File: src/rtl/dropout_pkg.sv
// Shared constants, lane/mask/beat types and the saturating shift helper for the
// dropout gradient gate.
package dropout_pkg;

   localparam int LANES       = 8;
   localparam int DATA_W      = 8;
   localparam int DEPTH       = 16;
   localparam int SCALE_SHIFT = 1;

   typedef logic signed [DATA_W-1:0] lane_t;
   typedef logic [LANES-1:0]         mask_t;
   typedef lane_t [LANES-1:0]        beat_t;

   // Sign-extend to double width, shift, then clamp if the upper bits no longer
   // agree with the result's sign bit. Valid for shift < DATA_W.
   function automatic lane_t sat_shl(input lane_t x, input int unsigned shift);
      logic [2*DATA_W-1:0] wide;
      lane_t               res;
      wide = {{DATA_W{x[DATA_W-1]}}, x} << shift;
      if ((wide[2*DATA_W-1:DATA_W-1] == {(DATA_W+1){1'b0}}) ||
          (wide[2*DATA_W-1:DATA_W-1] == {(DATA_W+1){1'b1}})) begin
         res = lane_t'(wide[DATA_W-1:0]);
      end else if (wide[2*DATA_W-1]) begin
         res = {1'b1, {(DATA_W-1){1'b0}}};
      end else begin
         res = {1'b0, {(DATA_W-1){1'b1}}};
      end
      return res;
   endfunction

endpackage

File: src/rtl/dropout_mask_stack.sv
// LIFO of keep masks: push writes above the top, pop exposes the current top,
// and a simultaneous push+pop overwrites the slot being freed.
module dropout_mask_stack
   import dropout_pkg::*;
#(
   parameter int DEPTH = 16
) (
   input  logic                   clk,
   input  logic                   rst,
   input  logic                   clear,
   input  logic                   push,
   input  logic                   pop,
   input  mask_t                  push_data,
   output mask_t                  top,
   output logic [$clog2(DEPTH):0] count,
   output logic                   empty,
   output logic                   full
);

   localparam int AW = $clog2(DEPTH);

   mask_t           mem_q [DEPTH];
   logic [AW:0]     count_q, count_d;
   logic [AW-1:0]   top_ptr_s, wr_ptr_s;

   assign empty     = (count_q == {(AW+1){1'b0}});
   assign full      = (count_q == (AW+1)'(DEPTH));
   assign top_ptr_s = count_q[AW-1:0] - {{(AW-1){1'b0}}, 1'b1};
   assign top       = empty ? {LANES{1'b0}} : mem_q[top_ptr_s];
   assign count     = count_q;

   always_comb begin
      wr_ptr_s = count_q[AW-1:0];
      count_d  = count_q;
      if (clear) begin
         count_d = {(AW+1){1'b0}};
      end else begin
         case ({push, pop})
            2'b10:   count_d = count_q + {{AW{1'b0}}, 1'b1};
            2'b01:   count_d = empty ? count_q : count_q - {{AW{1'b0}}, 1'b1};
            2'b11: begin
               // A pop on an empty stack frees nothing, so the push lands at slot 0.
               if (empty) begin
                  count_d = {{AW{1'b0}}, 1'b1};
               end else begin
                  wr_ptr_s = top_ptr_s;
               end
            end
            default: count_d = count_q;
         endcase
      end
   end

   always_ff @(posedge clk) begin
      if (push && !clear) begin
         mem_q[wr_ptr_s] <= push_data;
      end
   end

   always_ff @(posedge clk or posedge rst) begin
      if (rst) begin
         count_q <= {(AW+1){1'b0}};
      end else begin
         count_q <= count_d;
      end
   end

endmodule

File: src/rtl/dropout_grad_gate.sv
// Backward dropout gate: pops keep masks in reverse order and zeroes dropped lanes of
// each gradient beat. Define DROPOUT_GRAD_SCALE_EN to also saturate-shift kept lanes.
module dropout_grad_gate
   import dropout_pkg::*;
#(
   parameter int LANES       = dropout_pkg::LANES,
   parameter int DATA_W      = dropout_pkg::DATA_W,
   parameter int DEPTH       = dropout_pkg::DEPTH,
   parameter int SCALE_SHIFT = dropout_pkg::SCALE_SHIFT
) (
   input  logic                      clk,
   input  logic                      rst,
   input  logic                      clear,
   input  logic                      mask_valid,
   output logic                      mask_ready,
   input  logic [LANES-1:0]          mask_data,
   input  logic                      grad_valid,
   output logic                      grad_ready,
   input  logic [LANES*DATA_W-1:0]   grad_data,
   output logic                      out_valid,
   input  logic                      out_ready,
   output logic [LANES*DATA_W-1:0]   out_data,
   output logic [LANES-1:0]          out_mask,
   output logic [$clog2(DEPTH):0]    count,
   output logic                      underflow
);

`ifdef DROPOUT_GRAD_SCALE_EN
   localparam int unsigned EFF_SHIFT = SCALE_SHIFT;
`else
   localparam int unsigned EFF_SHIFT = 0;
`endif

   logic                    push_s, pop_s, empty_s, full_s;
   mask_t                   top_s;
   logic [LANES*DATA_W-1:0] gated_s;

   logic                    out_valid_q, out_valid_d;
   logic [LANES*DATA_W-1:0] out_data_q, out_data_d;
   logic [LANES-1:0]        out_mask_q, out_mask_d;
   logic                    underflow_q, underflow_d;

   assign mask_ready = !full_s && !clear;
   assign grad_ready = (!out_valid_q || out_ready) && !clear;
   assign push_s     = mask_valid && mask_ready;
   assign pop_s      = grad_valid && grad_ready;

   dropout_mask_stack #(.DEPTH(DEPTH)) u_stack (
      .clk       (clk),
      .rst       (rst),
      .clear     (clear),
      .push      (push_s),
      .pop       (pop_s),
      .push_data (mask_data),
      .top       (top_s),
      .count     (count),
      .empty     (empty_s),
      .full      (full_s)
   );

   // An empty stack reads back as an all-zero mask, so underflow beats come out as zeros.
   always_comb begin
      gated_s = {(LANES*DATA_W){1'b0}};
      for (int i = 0; i < LANES; i++) begin
         if (top_s[i]) begin
            gated_s[i*DATA_W +: DATA_W] = sat_shl(lane_t'(grad_data[i*DATA_W +: DATA_W]), EFF_SHIFT);
         end else begin
            gated_s[i*DATA_W +: DATA_W] = {DATA_W{1'b0}};
         end
      end
   end

   always_comb begin
      out_valid_d = out_valid_q;
      out_data_d  = out_data_q;
      out_mask_d  = out_mask_q;
      underflow_d = underflow_q;
      if (pop_s) begin
         out_valid_d = 1'b1;
         out_data_d  = gated_s;
         out_mask_d  = top_s;
      end else if (out_ready) begin
         out_valid_d = 1'b0;
      end else begin
         out_valid_d = out_valid_q;
      end
      if (clear) begin
         underflow_d = 1'b0;
      end else if (pop_s && empty_s) begin
         underflow_d = 1'b1;
      end else begin
         underflow_d = underflow_q;
      end
   end

   always_ff @(posedge clk or posedge rst) begin
      if (rst) begin
         out_valid_q <= 1'b0;
         out_data_q  <= {(LANES*DATA_W){1'b0}};
         out_mask_q  <= {LANES{1'b0}};
         underflow_q <= 1'b0;
      end else begin
         out_valid_q <= out_valid_d;
         out_data_q  <= out_data_d;
         out_mask_q  <= out_mask_d;
         underflow_q <= underflow_d;
      end
   end

   assign out_valid = out_valid_q;
   assign out_data  = out_data_q;
   assign out_mask  = out_mask_q;
   assign underflow = underflow_q;

endmodule

File: config.mk
export PLATFORM = asap7
export DESIGN_NAME = dropout_grad_gate
export DESIGN_NICKNAME = d
export VERILOG_FILES = /design/src/rtl/dropout_pkg.sv /design/src/rtl/dropout_mask_stack.sv /design/src/rtl/dropout_grad_gate.sv
export SDC_FILE = /design/constraint.sdc
export NUM_CORES = 1
export LEC_CHECK = 0
export ABC_AREA = 1
export CAP_MARGIN = 20
export CORE_UTILIZATION = 50
export CORNER = BC
export CTS_BUF_LIST = BUFx4_ASAP7_75t_R
export CTS_CLUSTER_DIAMETER = 50
export DETAILED_ROUTE_END_ITERATION = 12
export DONT_BUFFER_PORTS = 1
export PLACE_DENSITY = 0.76
export SLEW_MARGIN = 15
export SYNTH_ARGS = -nofsm -noshare
export SYNTH_HDL_FRONTEND = slang
export SYNTH_SLANG_ARGS = --single-unit
File: constraint.sdc
# times in ps, capacitances in fF
create_clock -name clk -period 420 [get_ports clk]
set_input_delay 63 -clock clk [delete_from_list [all_inputs] [get_ports clk]]
set_output_delay 63 -clock clk [all_outputs]
set_load 3 [all_outputs]
* Word-level counts from Yosys, hierarchy flattened
Memories as Yosys holds them, arrays and structs flattened.
Cells that the tools add are included.
** Operators by class
- Eq/ne operators :: 14
- Reductions and logical operators :: 31
- Mux-type cells :: 38
- Add/subtract/negate cells :: 3
** Operators by type and width (count)
- $mux W8 :: 25
- $eq A9 B9 Y1 const B :: 8
- $logic_not A9 Y1 :: 8
- $mux W5 :: 3
- $pmux W5 S3 :: 1
- $mux W4 :: 3
- $logic_or A1 B1 Y1 :: 9
- $logic_and A1 B1 Y1 :: 6
- $mux W1 :: 6
- $ne A3 B3 Y1 const B :: 2
- $add A5 B1 Y5 const B :: 1
- $eq A5 B5 Y1 const B :: 1
- $logic_not A5 Y1 :: 1
- $sub A5 B1 Y5 const B :: 1
- $eq A2 B2 Y1 const B :: 2
- $reduce_bool A2 Y1 :: 2
- $reduce_bool A4 Y1 :: 1
- $sub A4 B1 Y4 const B :: 1
- $logic_not A1 Y1 :: 3
- $reduce_and A3 Y1 :: 1
- $eq A2 B1 Y1 const B :: 1
** Storage, ports and cells
- Output and inout port bits :: 81
- Word-level logic and storage cells :: 92
- Memories :: 1
- Input bits :: 78
- RAM bits :: 128
- Register bits after elaboration :: 79
** Memory list
- u_stack.mem_q :: words 16, width 8, rd ports 1, clocked after memory_dff 0, write ports 1, line dropout_mask_stack.sv:22 : mask_t mem_q [DEPTH];

* Logic depth before layout (Yosys ltp)
Gate-level depths: netlist (run 1).
- Depth after elaboration :: 7
- Mapped depth :: 15
- Mapped depth without buffers :: 13

* By module
A second synthesis (run 1) with hierarchy kept.
** Second synthesis, totals
- Cell total of the unflattened synthesis :: 1360
- Area total of the unflattened synthesis :: 179.363 sq um
** Modules (own cells, without submodules)
- dropout_mask_stack :: cells each 950, seq. area each 39.220 sq um, times used 1, area each 120.824 sq um
- dropout_grad_gate :: cells each 410, seq. area each 28.052 sq um, times used 1, area each 58.539 sq um

* Worst setup path after synthesis (run 1)
No wires, ideal clock.
- Path kind :: reg2reg
- From :: register u_stack.count_q[1] (netlist: u_stack.count[1])
- To :: memory u_stack.mem_q[10][1] (netlist name)
- Buffers on the path :: 2
- Period minus slack after synthesis :: 316.1 ps
- Setup time :: 15.2 ps
- Slack :: 103.9 ps
- Data required time :: 404.8 ps
- Arrival time :: 300.9 ps
- Cell stages (with the launch flop) :: 14
- Path through :: DFFASRHQNx1 > BUFx4f > NAND2x2 > NOR2x2 > XOR2x2 > INVx3 > NAND2x1 > NAND2x1 > NAND2x1 > NOR2x2 > INVx2 > BUFx2 > OAI21x1 > NAND2x1
** Between the ends
- Longest elaborated chain between the ends :: 7
- Elaborated cells on any way between the ends :: 13
- Classes of those cells :: 1 x add/sub; 2 x eq/ne; 5 x mux; 5 x reduce/logical
** RTL lines
- from (decl) :: line dropout_mask_stack.sv:23 : logic [AW:0] count_q, count_d;
- from (signal assigned) :: line dropout_mask_stack.sv:62 : count_q <= {(AW+1){1'b0}};
- from (signal assigned) :: line dropout_mask_stack.sv:64 : count_q <= count_d;
- $eq A5 B5 Y1 :: line dropout_mask_stack.sv:27 : assign full = (count_q == (AW+1)'(DEPTH));
- $logic_not A1 Y1 :: line dropout_grad_gate.sv:43 : assign mask_ready = !full_s && !clear;
- $logic_and A1 B1 Y1 :: line dropout_grad_gate.sv:43
- $logic_and A1 B1 Y1 :: line dropout_grad_gate.sv:45 : assign push_s = mask_valid && mask_ready;
- $eq A2 B2 Y1 / $logic_and A1 B1 Y1 (equally long branches) :: line dropout_mask_stack.sv:38, dropout_mask_stack.sv:55
- $mux W4 / $mux W1 (equally long branches) :: line dropout_mask_stack.sv:38, dropout_mask_stack.sv:55
- $mux W4 / $mux W1 (equally long branches) :: line dropout_mask_stack.sv:35, dropout_mask_stack.sv:56
- to (decl) :: line dropout_mask_stack.sv:22
Several ways; a longest one is shown, not always the timed one.

* Final worst setup path (run 1)
- From :: register u_stack.count_q[0] (netlist: u_stack.count[0])
- To :: memory u_stack.mem_q[11][7] (netlist name)
The elaborated chain is that of the path after synthesis.

==> results of run 1 <==
-- stage by stage --
stage	instances	hold WS, ps	power, W	setup slack (ps)
after floorplan	1305	37.2	0.00284	104
after global placement	1392	38.2	0.00299	17.0
after detailed placement	1392	38.5	0.00301	15.5
after CTS	1526	0.0240	0.00360	24.9
after global routing	1531	0.138	0.00372	0.769
final	1531	2.77	0.00360	14.3
-- final cells by class --
type | instances | area [µm²]
Sequential cell | 207 | 67.3
Timing Repair Buffer | 97 | 7.71
Clock buffer | 55 | 5.61
Clock inverter | 6 | 0.306
Tap cell | 132 | 3.85
Fill cell | 1562 | 143
Tie cell | 79 | 3.46
Inverter | 305 | 13.7
Multi-Input combinational cell | 650 | 76.8
-- how the worst max path moves through the flow --
stage / start / endpoint / depth (start not counted)
global placement: clear / u_stack.mem_q[1][0] / 11
global route: u_stack.count[0] / u_stack.mem_q[9][0] / 11
finish: u_stack.count[0] / u_stack.mem_q[11][7] / 11
detailed placement: clear / u_stack.mem_q[1][0] / 11
CTS: u_stack.count[0] / u_stack.mem_q[9][0] / 11
floorplan: u_stack.count[1] / u_stack.mem_q[10][1] / 13
-- sequential cells by signal, summed over array words and instances, names as in the netlist --
register       count
u_stack.mem_q    128
out_data          64
out_mask           8
u_stack.count      5
out_valid          1
underflow          1
-- power by group through the flow --
stage                     sequential [W]  combinational (W)  clock (W)
after CTS                        0.00134            0.00168   0.000585
after global routing             0.00135            0.00175   0.000614
after floorplan                  0.00134            0.00150          0
final                            0.00134            0.00168   0.000580
after detailed placement         0.00136            0.00165          0
after global placement           0.00135            0.00164          0
-- synth_stat cells (11+ instances only) --
library cell,instances,area (µm²)
OAI21x1,258,30.1
NAND3x1,64,10.3
INVx1,293,12.8
DFFASRHQNx1,79,29.9
OAI22x1,30,4.37
OA21x2,17,1.74
BUFx2,45,3.28
AOI22x1,16,2.33
NAND2x1,136,11.9
NOR2x1,14,1.22
NAND2x2,15,2.19
DFFHQNx1,128,37.3
AO22x1,28,3.67
AO21x1,13,1.14
OA211x2,14,1.63
AOI21x1,11,1.28
-- logic make-up after synthesis --
logic type	Yosys count	share of synthesized area (%)
AOI/OAI and AO/OA	399	29.6
buffers and inverters	369	11.7
and+or+nand+nor	244	16.8
DFF	207	41.2
xor gates and xnor gates	6	0.589
adders and majority gates	1	0.125
other	1	0.0268
-- routing by layer --
layer	GRT usage [%]	up-vias	share of wire (%)
M6	0	0	0
M4	3.32	105	13
M2	26.1	5992	38
M5	2.40	0	3.2
M7	0	-	0
M1	-	4120	-
M3	20.3	778	46
-- timing repair --
action / in CTS / in global routing
endpoints found under the setup margin: 0 / 0
hold buffers: 73 / 4
hold endpoints to repair: 91 / 9
==> flow_summary.yaml, run 1 <==
sta:
  final-setup-viol-count: 0
  skew_ps: 4.78
  rsz0062_at_grt: "no"
  finalCriticalPeriod_ps: 406
  hold_viol_final: 0
  finalCritPeriodShare_pct: 96.6
  tightest_slew_ps: 147
  setup_tns_ps: 0
  slew-limit-headroom_pct: 54.0
  slew_viol_final: 0
  clock.fmax_mhz: 2460
floorplanning:
  die_width_um: 20.1
  start_util_pct: 50.8
  core_um2: 321
  io_pins: 159
  die-height_um: 20.1
  dieArea_um2: 403
  rows: 66
detailed_routing:
  vias: 11000
  drtIter0Drc: 202
  wl_m4_um: 470
  drt-m2-wl_um: 1350
  drtAntennaViolNets: 0
  drc_errors: 0
  wl_um: 3560
  drt_pass1_iterations: 4
  vias_per_cell: 7.18
  routedWlPerCell_um: 2.32
  routed-wl-m3_um: 1620
critical_path:
  endpoint_kind: "register"
  cpMaxStageDelayCell: "INVx2"
  crit_type: "reg -> reg"
  reg2regPathDepth: 11
  start_kind: "register"
  critPathArrivalTime_ps: 463
  timing.rr.end: "u_stack.mem_q[11][7]"
  cpPeakStageDelay_ps: 75
  crit_fanout: 32
  required_ps: 477
  critPathBufInv: 2
  r2r_slack_ps: 14
  worstPathCellList: "NAND2x2 -> NOR2x2 -> XOR2x2 -> INVx3 -> NAND2x1 -> NAND2x1 -> NAND2x1 -> NOR2x2 -> INVx2 -> OAI21x1 -> NAND2x1"
  cp_common_cell: "NAND2x1"
  r2r-start: "u_stack.count[0]"
  cp_top_family: "simple AND/OR/NAND/NOR gates"
global_routing:
  grt_usage_pct: 10.6
  grt_pass1_vias: 10000
  grt_max_degree: 68
  grt_pass1_wl_um: 5500
  grt-ovfl-total: 0
synth:
  synth_cell_types: 34
  ys_seq_elements: 207
  synthesis.area_um2: 163
  yosys_warnings: 1
  synth_ff_type: "DFFHQNx1"
  ys_seq_area_share_pct: 41.2
  synth_area_per_cell_um2: 0.133
  async_reset_ff_share_pct: 38.2
  synthesis.instances: 1227
clocking:
  htreeDepth: 2
  tritoncts: "built"
  clkSinkCount: 207
  post_cts_resized: 0
  clk_pin_slew_ps: 13
  cts_buffer_depth: 3
  postCtsSetupRepairBufs: 0
  numCtsBuffers: 37
  cts_root_buf: "BUFx4"
  insertion_delay_ps: 68
final_layout:
  mostFrequentLayoutCell: "INVx1"
  final_cell_mix: "INVx1, OAI21x1, NAND2x1"
  post-route-util_pct: 55.6
  syn_to_final_growth_pct: 9.42
  drive_gt1_share_pct: 16.7
  fin_nets: 1456
  final_area_um2: 179
  antennaDiodeCount: 0
power_and_ir_drop:
  pwr-share-comb_pct: 46.7
  p_sw_w: 0.00156
  irDropWorstVdd_mv: 6.47
  power_frac_seq_pct: 37.1
  sw_frac_of_total_pct: 43.5
  p_int_w: 0.00203
  power.density_nw_per_um2: 20100
  power.leakage_nw: 91.1
  clkPwrFrac_pct: 16.1
run_status:
  status: "completed"
worst_hold_path:
  hold_path.class: "in -> async"
run:
  drv_cap: 0
place:
  hpwl_um: 2340
  io_buffers: 0
  gp_congestion: 0.572
  postPlaceCellArea_um2: 167
Note: power is estimated with default switching activity, not from simulation.
==> inputs of run 2 (changes only) <==
Settings changed: ABC_AREA 1 to 0.
==> flow_summary.yaml, run 2 <==
critical_path:
  required_ps: 481
  cp-endpoint: "out_data[18]"
  crit_type: "reg -> reg"
  crit_fanout: 44
  critPathArrivalTime_ps: 424
  r2r_slack_ps: 57
  timing.rr.end: "out_data[18]"
  critPathLaunch: "u_stack.count[1]"
  endpoint_kind: "register"
  reg2regPathDepth: 7
  start_kind: "register"
  r2r-start: "u_stack.count[1]"
power_and_ir_drop:
  power.density_nw_per_um2: 17100
  clkPwrFrac_pct: 20.6
  p_sw_w: 0.000964
  sw_frac_of_total_pct: 35.9
  irDropWorstVdd_mv: 7.10
  power_frac_seq_pct: 40.6
  p_int_w: 0.00172
  power.leakage_nw: 86.4
  pwr-share-comb_pct: 38.8
floorplanning:
  die-height_um: 19.1
  rows: 62
  core_um2: 285
  start_util_pct: 51.1
  dieArea_um2: 363
  die_width_um: 19.1
  io_pins: 159
clocking:
  clkSinkCount: 207
  numCtsBuffers: 35
  postCtsSetupRepairBufs: 0
  tritoncts: "built"
  clk_pin_slew_ps: 16
  cts_root_buf: "BUFx4"
  insertion_delay_ps: 69
  htreeDepth: 2
  cts_buffer_depth: 3
sta:
  finalCritPeriodShare_pct: 86.4
  slew-limit-headroom_pct: 45.4
  clock.fmax_mhz: 2760
  rsz0062_at_grt: "no"
  finalCriticalPeriod_ps: 363
  slew_viol_final: 0
  setup_tns_ps: 0
  timing.hold.ws_ps: 3.59
  skew_ps: 5.32
  tightest_slew_ps: 175
  hold_viol_final: 0
  final-setup-viol-count: 0
place:
  io_buffers: 0
  gp_congestion: 0.582
  hpwl_um: 2180
synth:
  synthesis.instances: 1100
  synth_area_per_cell_um2: 0.132
  async_reset_ff_share_pct: 38.2
  synth_top_cells_by_area: "DFFHQNx1, DFFASRHQNx1, AO21x1"
  synth_ff_type: "DFFHQNx1"
  synth_top_cell_by_area: "DFFHQNx1"
  ys_seq_area_share_pct: 46.3
  ys_top_cells_by_count: "INVx1, AO21x1, DFFHQNx1, AND3x1, DFFASRHQNx1"
  synth_cell_types: 40
  yosys_warnings: 1
  ys_seq_elements: 207
  yosys.area.top_type_share_pct: 25.7
  synthesis.area_um2: 145
  yosysMostFrequentCell: "INVx1"
detailed_routing:
  drt_pass1_iterations: 4
  drtIter0Drc: 382
  vias: 10700
  vias_per_cell: 7.91
  routedWlPerCell_um: 2.49
  drc_errors: 0
  wl_um: 3360
  drtAntennaViolNets: 0
final_layout:
  largest-register: "u_stack.mem_q"
  antennaDiodeCount: 0
  fin_nets: 1285
  final_cell_mix: "INVx1, AO21x1, DFFHQNx1"
  mostFrequentLayoutCell: "INVx1"
  syn_to_final_growth_pct: 8.37
  largest_reg_flops: 128
  drive_gt1_share_pct: 21.8
worst_hold_path:
  hold_path.class: "in -> reg"
  hold_start: "grad_data[47]"
run:
  drv_cap: 0
global_routing:
  grt-ovfl-total: 0
  grt_max_degree: 79
  grt_pass1_vias: 9158
  grt_usage_pct: 10.8
  grt_pass1_wl_um: 5110
run_status:
  status: "completed"
-- run 2: cell count changes after synthesis, moves of 36 or more --
| cell | previous run | this run |
|---|---|---|
| AND4x1 | 1 | 37 |
| OAI21x1 | 258 | 6 |
| AND3x1 | 2 | 121 |
| AND2x2 | 3 | 44 |
| NAND2x1 | 136 | 24 |
| INVx1 | 293 | 211 |
| AO32x1 | 1 | 44 |
| NAND3x1 | 64 | 4 |
| AO21x1 | 13 | 172 |
-- run 2: layout make-up --
class                      count  area (µm²)
timing repair buffer          74        6.17
clock buffer                  51        5.21
sequential                   207        67.3
tap                          124        3.62
fill                        1368         127
inverter                     212        9.30
clock inverter                 5       0.306
tie                           79        3.46
multi-input combinational    597        62.3
-- run 2: how the worst min path moves through the flow --
stage / cells after the start / end / slack [ps]
5_1_grt: 2 / out_data[42] / -0.2
3_3_place_gp: 2 / u_stack.mem_q[1][7] / 44
6_report: 2 / out_data[47] / 4
4_1_cts: 2 / out_data[46] / 0.3
2_1_floorplan: 2 / u_stack.mem_q[3][7] / 43
3_5_place_dp: 2 / u_stack.mem_q[8][0] / 45
-- run 2: kinds of logic after synthesis --
| kind of cell | synth area share [%] |
|---|---|
| DFF | 46.3 |
| buffers and inverters | 10.9 |
| adders and majority gates | 0.140 |
| xor gates and xnor gates | 0.551 |
| and+or+nand+nor | 16.1 |
| AOI/OAI and AO/OA | 26.0 |
| other | 0.0301 |
-- run 2: worst max-delay path, cell delays in order (launching register included) --
cell and delay (ps):
DFFASRHQNx1 46, BUFx6f 28, INVx1 58, NAND2x1 87, OA222x2 41, AO221x1 26, OAI21x1 22, AO32x1 28
-- run 2: what timing repair did --
| action | 4_1_cts | 5_1_grt |
|---|---|---|
| endpoints found under the hold margin | 74 | 10 |
| hold buffers | 51 | 10 |
| gates resized for setup | 0 | 0 |
-- run 2: power groups by stage --
stage | clock network [W] | registers [W] | logic [W]
after global routing | 0.000581 | 0.00110 | 0.00108
after CTS | 0.000556 | 0.00109 | 0.00103
after detailed placement | 0 | 0.00111 | 0.00102
final | 0.000554 | 0.00109 | 0.00104
after floorplan | 0 | 0.00110 | 0.000934
after global placement | 0 | 0.00111 | 0.00101
-- run 2: through the flow --
stage               cells  setup slack, ps  instance area, µm²  utilization [%]  total power [W]
floorplan            1178              122                 149                -          0.00203
global placement     1230             77.3                 147             51.6          0.00212
detailed placement   1232             71.2                 148             51.9          0.00213
CTS                  1339             67.1                 157             55.1          0.00268
global route         1349             47.8                 158             55.4          0.00276
finish               1349             57.0                 158             55.4          0.00269
-- run 2: layer usage --
metal  part of all wire [%]  routed length [µm]  vias up  GRT usage [%]
M1                        -                   -     3910              -
M2                       36                1190     5685           27.9
M3                       44                1490      988           20.0
M4                       18                 591       93           3.49
M5                      2.6                  89        0           2.05
M6                        0                   0        0              0
M7                        0                   0        -              0
==> inputs of run 3 (changes only) <==
--- a/config.mk
+++ b/config.mk
@@ -15,3 +15,4 @@
 export DONT_BUFFER_PORTS = 1
-export PLACE_DENSITY = 0.76
+export GPL_ROUTABILITY_DRIVEN = 0
+export PLACE_DENSITY_LB_ADDON = 0.25
 export SLEW_MARGIN = 15
==> constraint.sdc (replaced) <==
# times in ps, capacitances in fF
create_clock -name clk -period 420 [get_ports clk]
set_input_delay 42 -clock clk [delete_from_list [all_inputs] [get_ports clk]]
set_output_delay 42 -clock clk [all_outputs]
set_load 3 [all_outputs]
==> flow_summary.yaml, run 3 (same netlist as run 2, synthesis figures left out) <==
power_and_ir_drop:
  pwr-share-comb_pct: 40.3
  irDropWorstVdd_mv: 6.13
  sw_frac_of_total_pct: 36.0
  power.leakage_nw: 93.0
  power.density_nw_per_um2: 16700
  p_int_w: 0.00178
  p_sw_w: 0.00100
  power_frac_seq_pct: 39.5
  p_total_w: 0.00278
  clkPwrFrac_pct: 20.2
sta:
  clock.fmax_mhz: 2660
  skew_ps: 4.59
  final-setup-viol-count: 0
  finalCriticalPeriod_ps: 375
  slew_viol_final: 0
  hold_viol_final: 0
  finalCritPeriodShare_pct: 89.4
  setup_slack_ps: 44.6
  slew-limit-headroom_pct: 44.7
  rsz0062_at_grt: "no"
  timing.hold.ws_ps: 2.91
  tightest_slew_ps: 177
  setup_tns_ps: 0
run_status:
  status: "completed"
global_routing:
  grt-ovfl-total: 0
  grt_pass1_wl_um: 5410
  grt_max_degree: 79
  grt_usage_pct: 11.5
  grt_pass1_vias: 9774
detailed_routing:
  drt_pass1_iterations: 4
  wl_um: 3570
  routedWlPerCell_um: 2.40
  drtAntennaViolNets: 0
  vias: 11200
  drc_errors: 0
  drtIter0Drc: 376
  vias_per_cell: 7.57
final_layout:
  largest-register: "u_stack.mem_q"
  antennaDiodeCount: 0
  mostFrequentLayoutCell: "INVx1"
  syn_to_final_growth_pct: 14.8
  drive_gt1_share_pct: 29.3
  largest_reg_flops: 128
  fin_nets: 1418
  post-route-util_pct: 58.6
  final_cell_mix: "INVx1, BUFx2, AO21x1"
critical_path:
  critPathBufInv: 0
  critPathArrivalTime_ps: 434
  worstPathCellList: "AND4x2 -> AOI211x1 -> OA211x2 -> OA21x2 -> NAND3x1 -> AO21x1"
  endpoint_kind: "register"
  cpPeakStageDelay_ps: 77
  crit_type: "reg -> reg"
  required_ps: 479
  start_kind: "register"
  cp_top_family: "compound AO/OA/AOI/OAI gates"
  crit_fanout: 36
  crit_cells: 6
  reg2regPathDepth: 6
  cpMaxStageDelayCell: "DFFASRHQNx1"
place:
  hpwl_um: 2170
  io_buffers: 0
  place_ws_ps: 54.4
worst_hold_path:
  hold_path.class: "in -> reg"
  hold_path_depth: 2
clocking:
  cts_buffer_depth: 3
  numCtsBuffers: 36
  cts_root_buf: "BUFx4"
  insertion_delay_ps: 68
  postCtsSetupRepairBufs: 0
  clkSinkCount: 207
  tritoncts: "built"
  post_cts_resized: 0
  clk_pin_slew_ps: 15
  htreeDepth: 2
floorplanning:
  dieArea_um2: 363
  start_util_pct: 51.1
  rows: 62
  die-height_um: 19.1
  core_um2: 285
  io_pins: 159
  die_width_um: 19.1
run:
  drv_cap: 0
-- run 3: changes by cell type in the layout (fill, tap and decap cells not counted) --
cell / delta
BUFx2: +130
BUFx3: +5
INVx1: +3
BUFx16f: -2
BUFx4: +1
BUFx6f: -1
INVx3: -1
-- run 3: routing by layer --
| metal | up-vias | share of wire [%] | wire (µm) | track usage [%] |
|---|---|---|---|---|
| M1 | 4178 | - | - | - |
| M2 | 5927 | 37 | 1330 | 29.3 |
| M3 | 1020 | 44 | 1580 | 21.1 |
| M4 | 106 | 16 | 564 | 3.98 |
| M5 | 0 | 2.7 | 97 | 2.36 |
| M6 | 0 | 0 | 0 | 0 |
| M7 | - | 0 | 0 | 0 |
-- run 3: final cells by class --
type	count	area, µm²
clock buffer	52	5.31
clock inverter	7	0.365
fill	1333	118
inverter	212	9.30
multi-input combinational	597	62.3
sequential	207	67.3
tap	124	3.62
tie	79	3.46
timing repair buffer	206	15.3
-- run 3: path summary, 6_finish.rpt --
check | slack, ps | start | endpoint
setup / recovery | 45 | u_stack.count[0] | u_stack.mem_q[0][5]
hold / removal | 3 | clear | u_stack.count[4]
setup reg to reg | 45 | u_stack.count[0] | u_stack.mem_q[0][5]
hold reg to reg | 45 | u_stack.mem_q[3][7] | u_stack.mem_q[3][7]
max in group asynchronous | 307 | rst | out_data[35]
min in group asynchronous | 10 | rst | out_data[47]
-- run 3: repair_timing --
| action | in CTS | in global routing |
|---|---|---|
| setup endpoints to repair | 0 | 0 |
| hold endpoints to repair | 212 | 1 |
| hold buffers | 190 | 1 |
-- run 3: stage by stage --
step / cells / cell area, µm²
3_5_place_dp: 1234 / 147
4_1_cts: 1483 / 167
3_3_place_gp: 1234 / 147
5_1_grt: 1484 / 167
6_report: 1484 / 167
2_1_floorplan: 1178 / 149
-- run 3: power groups by stage --
stage | registers [W] | clock network [W] | logic [W]
final | 0.00110 | 0.000562 | 0.00112
after global routing | 0.00111 | 0.000590 | 0.00117
after CTS | 0.00110 | 0.000566 | 0.00111
after detailed placement | 0.00112 | 0 | 0.00102
after global placement | 0.00111 | 0 | 0.00101
after floorplan | 0.00110 | 0 | 0.000934
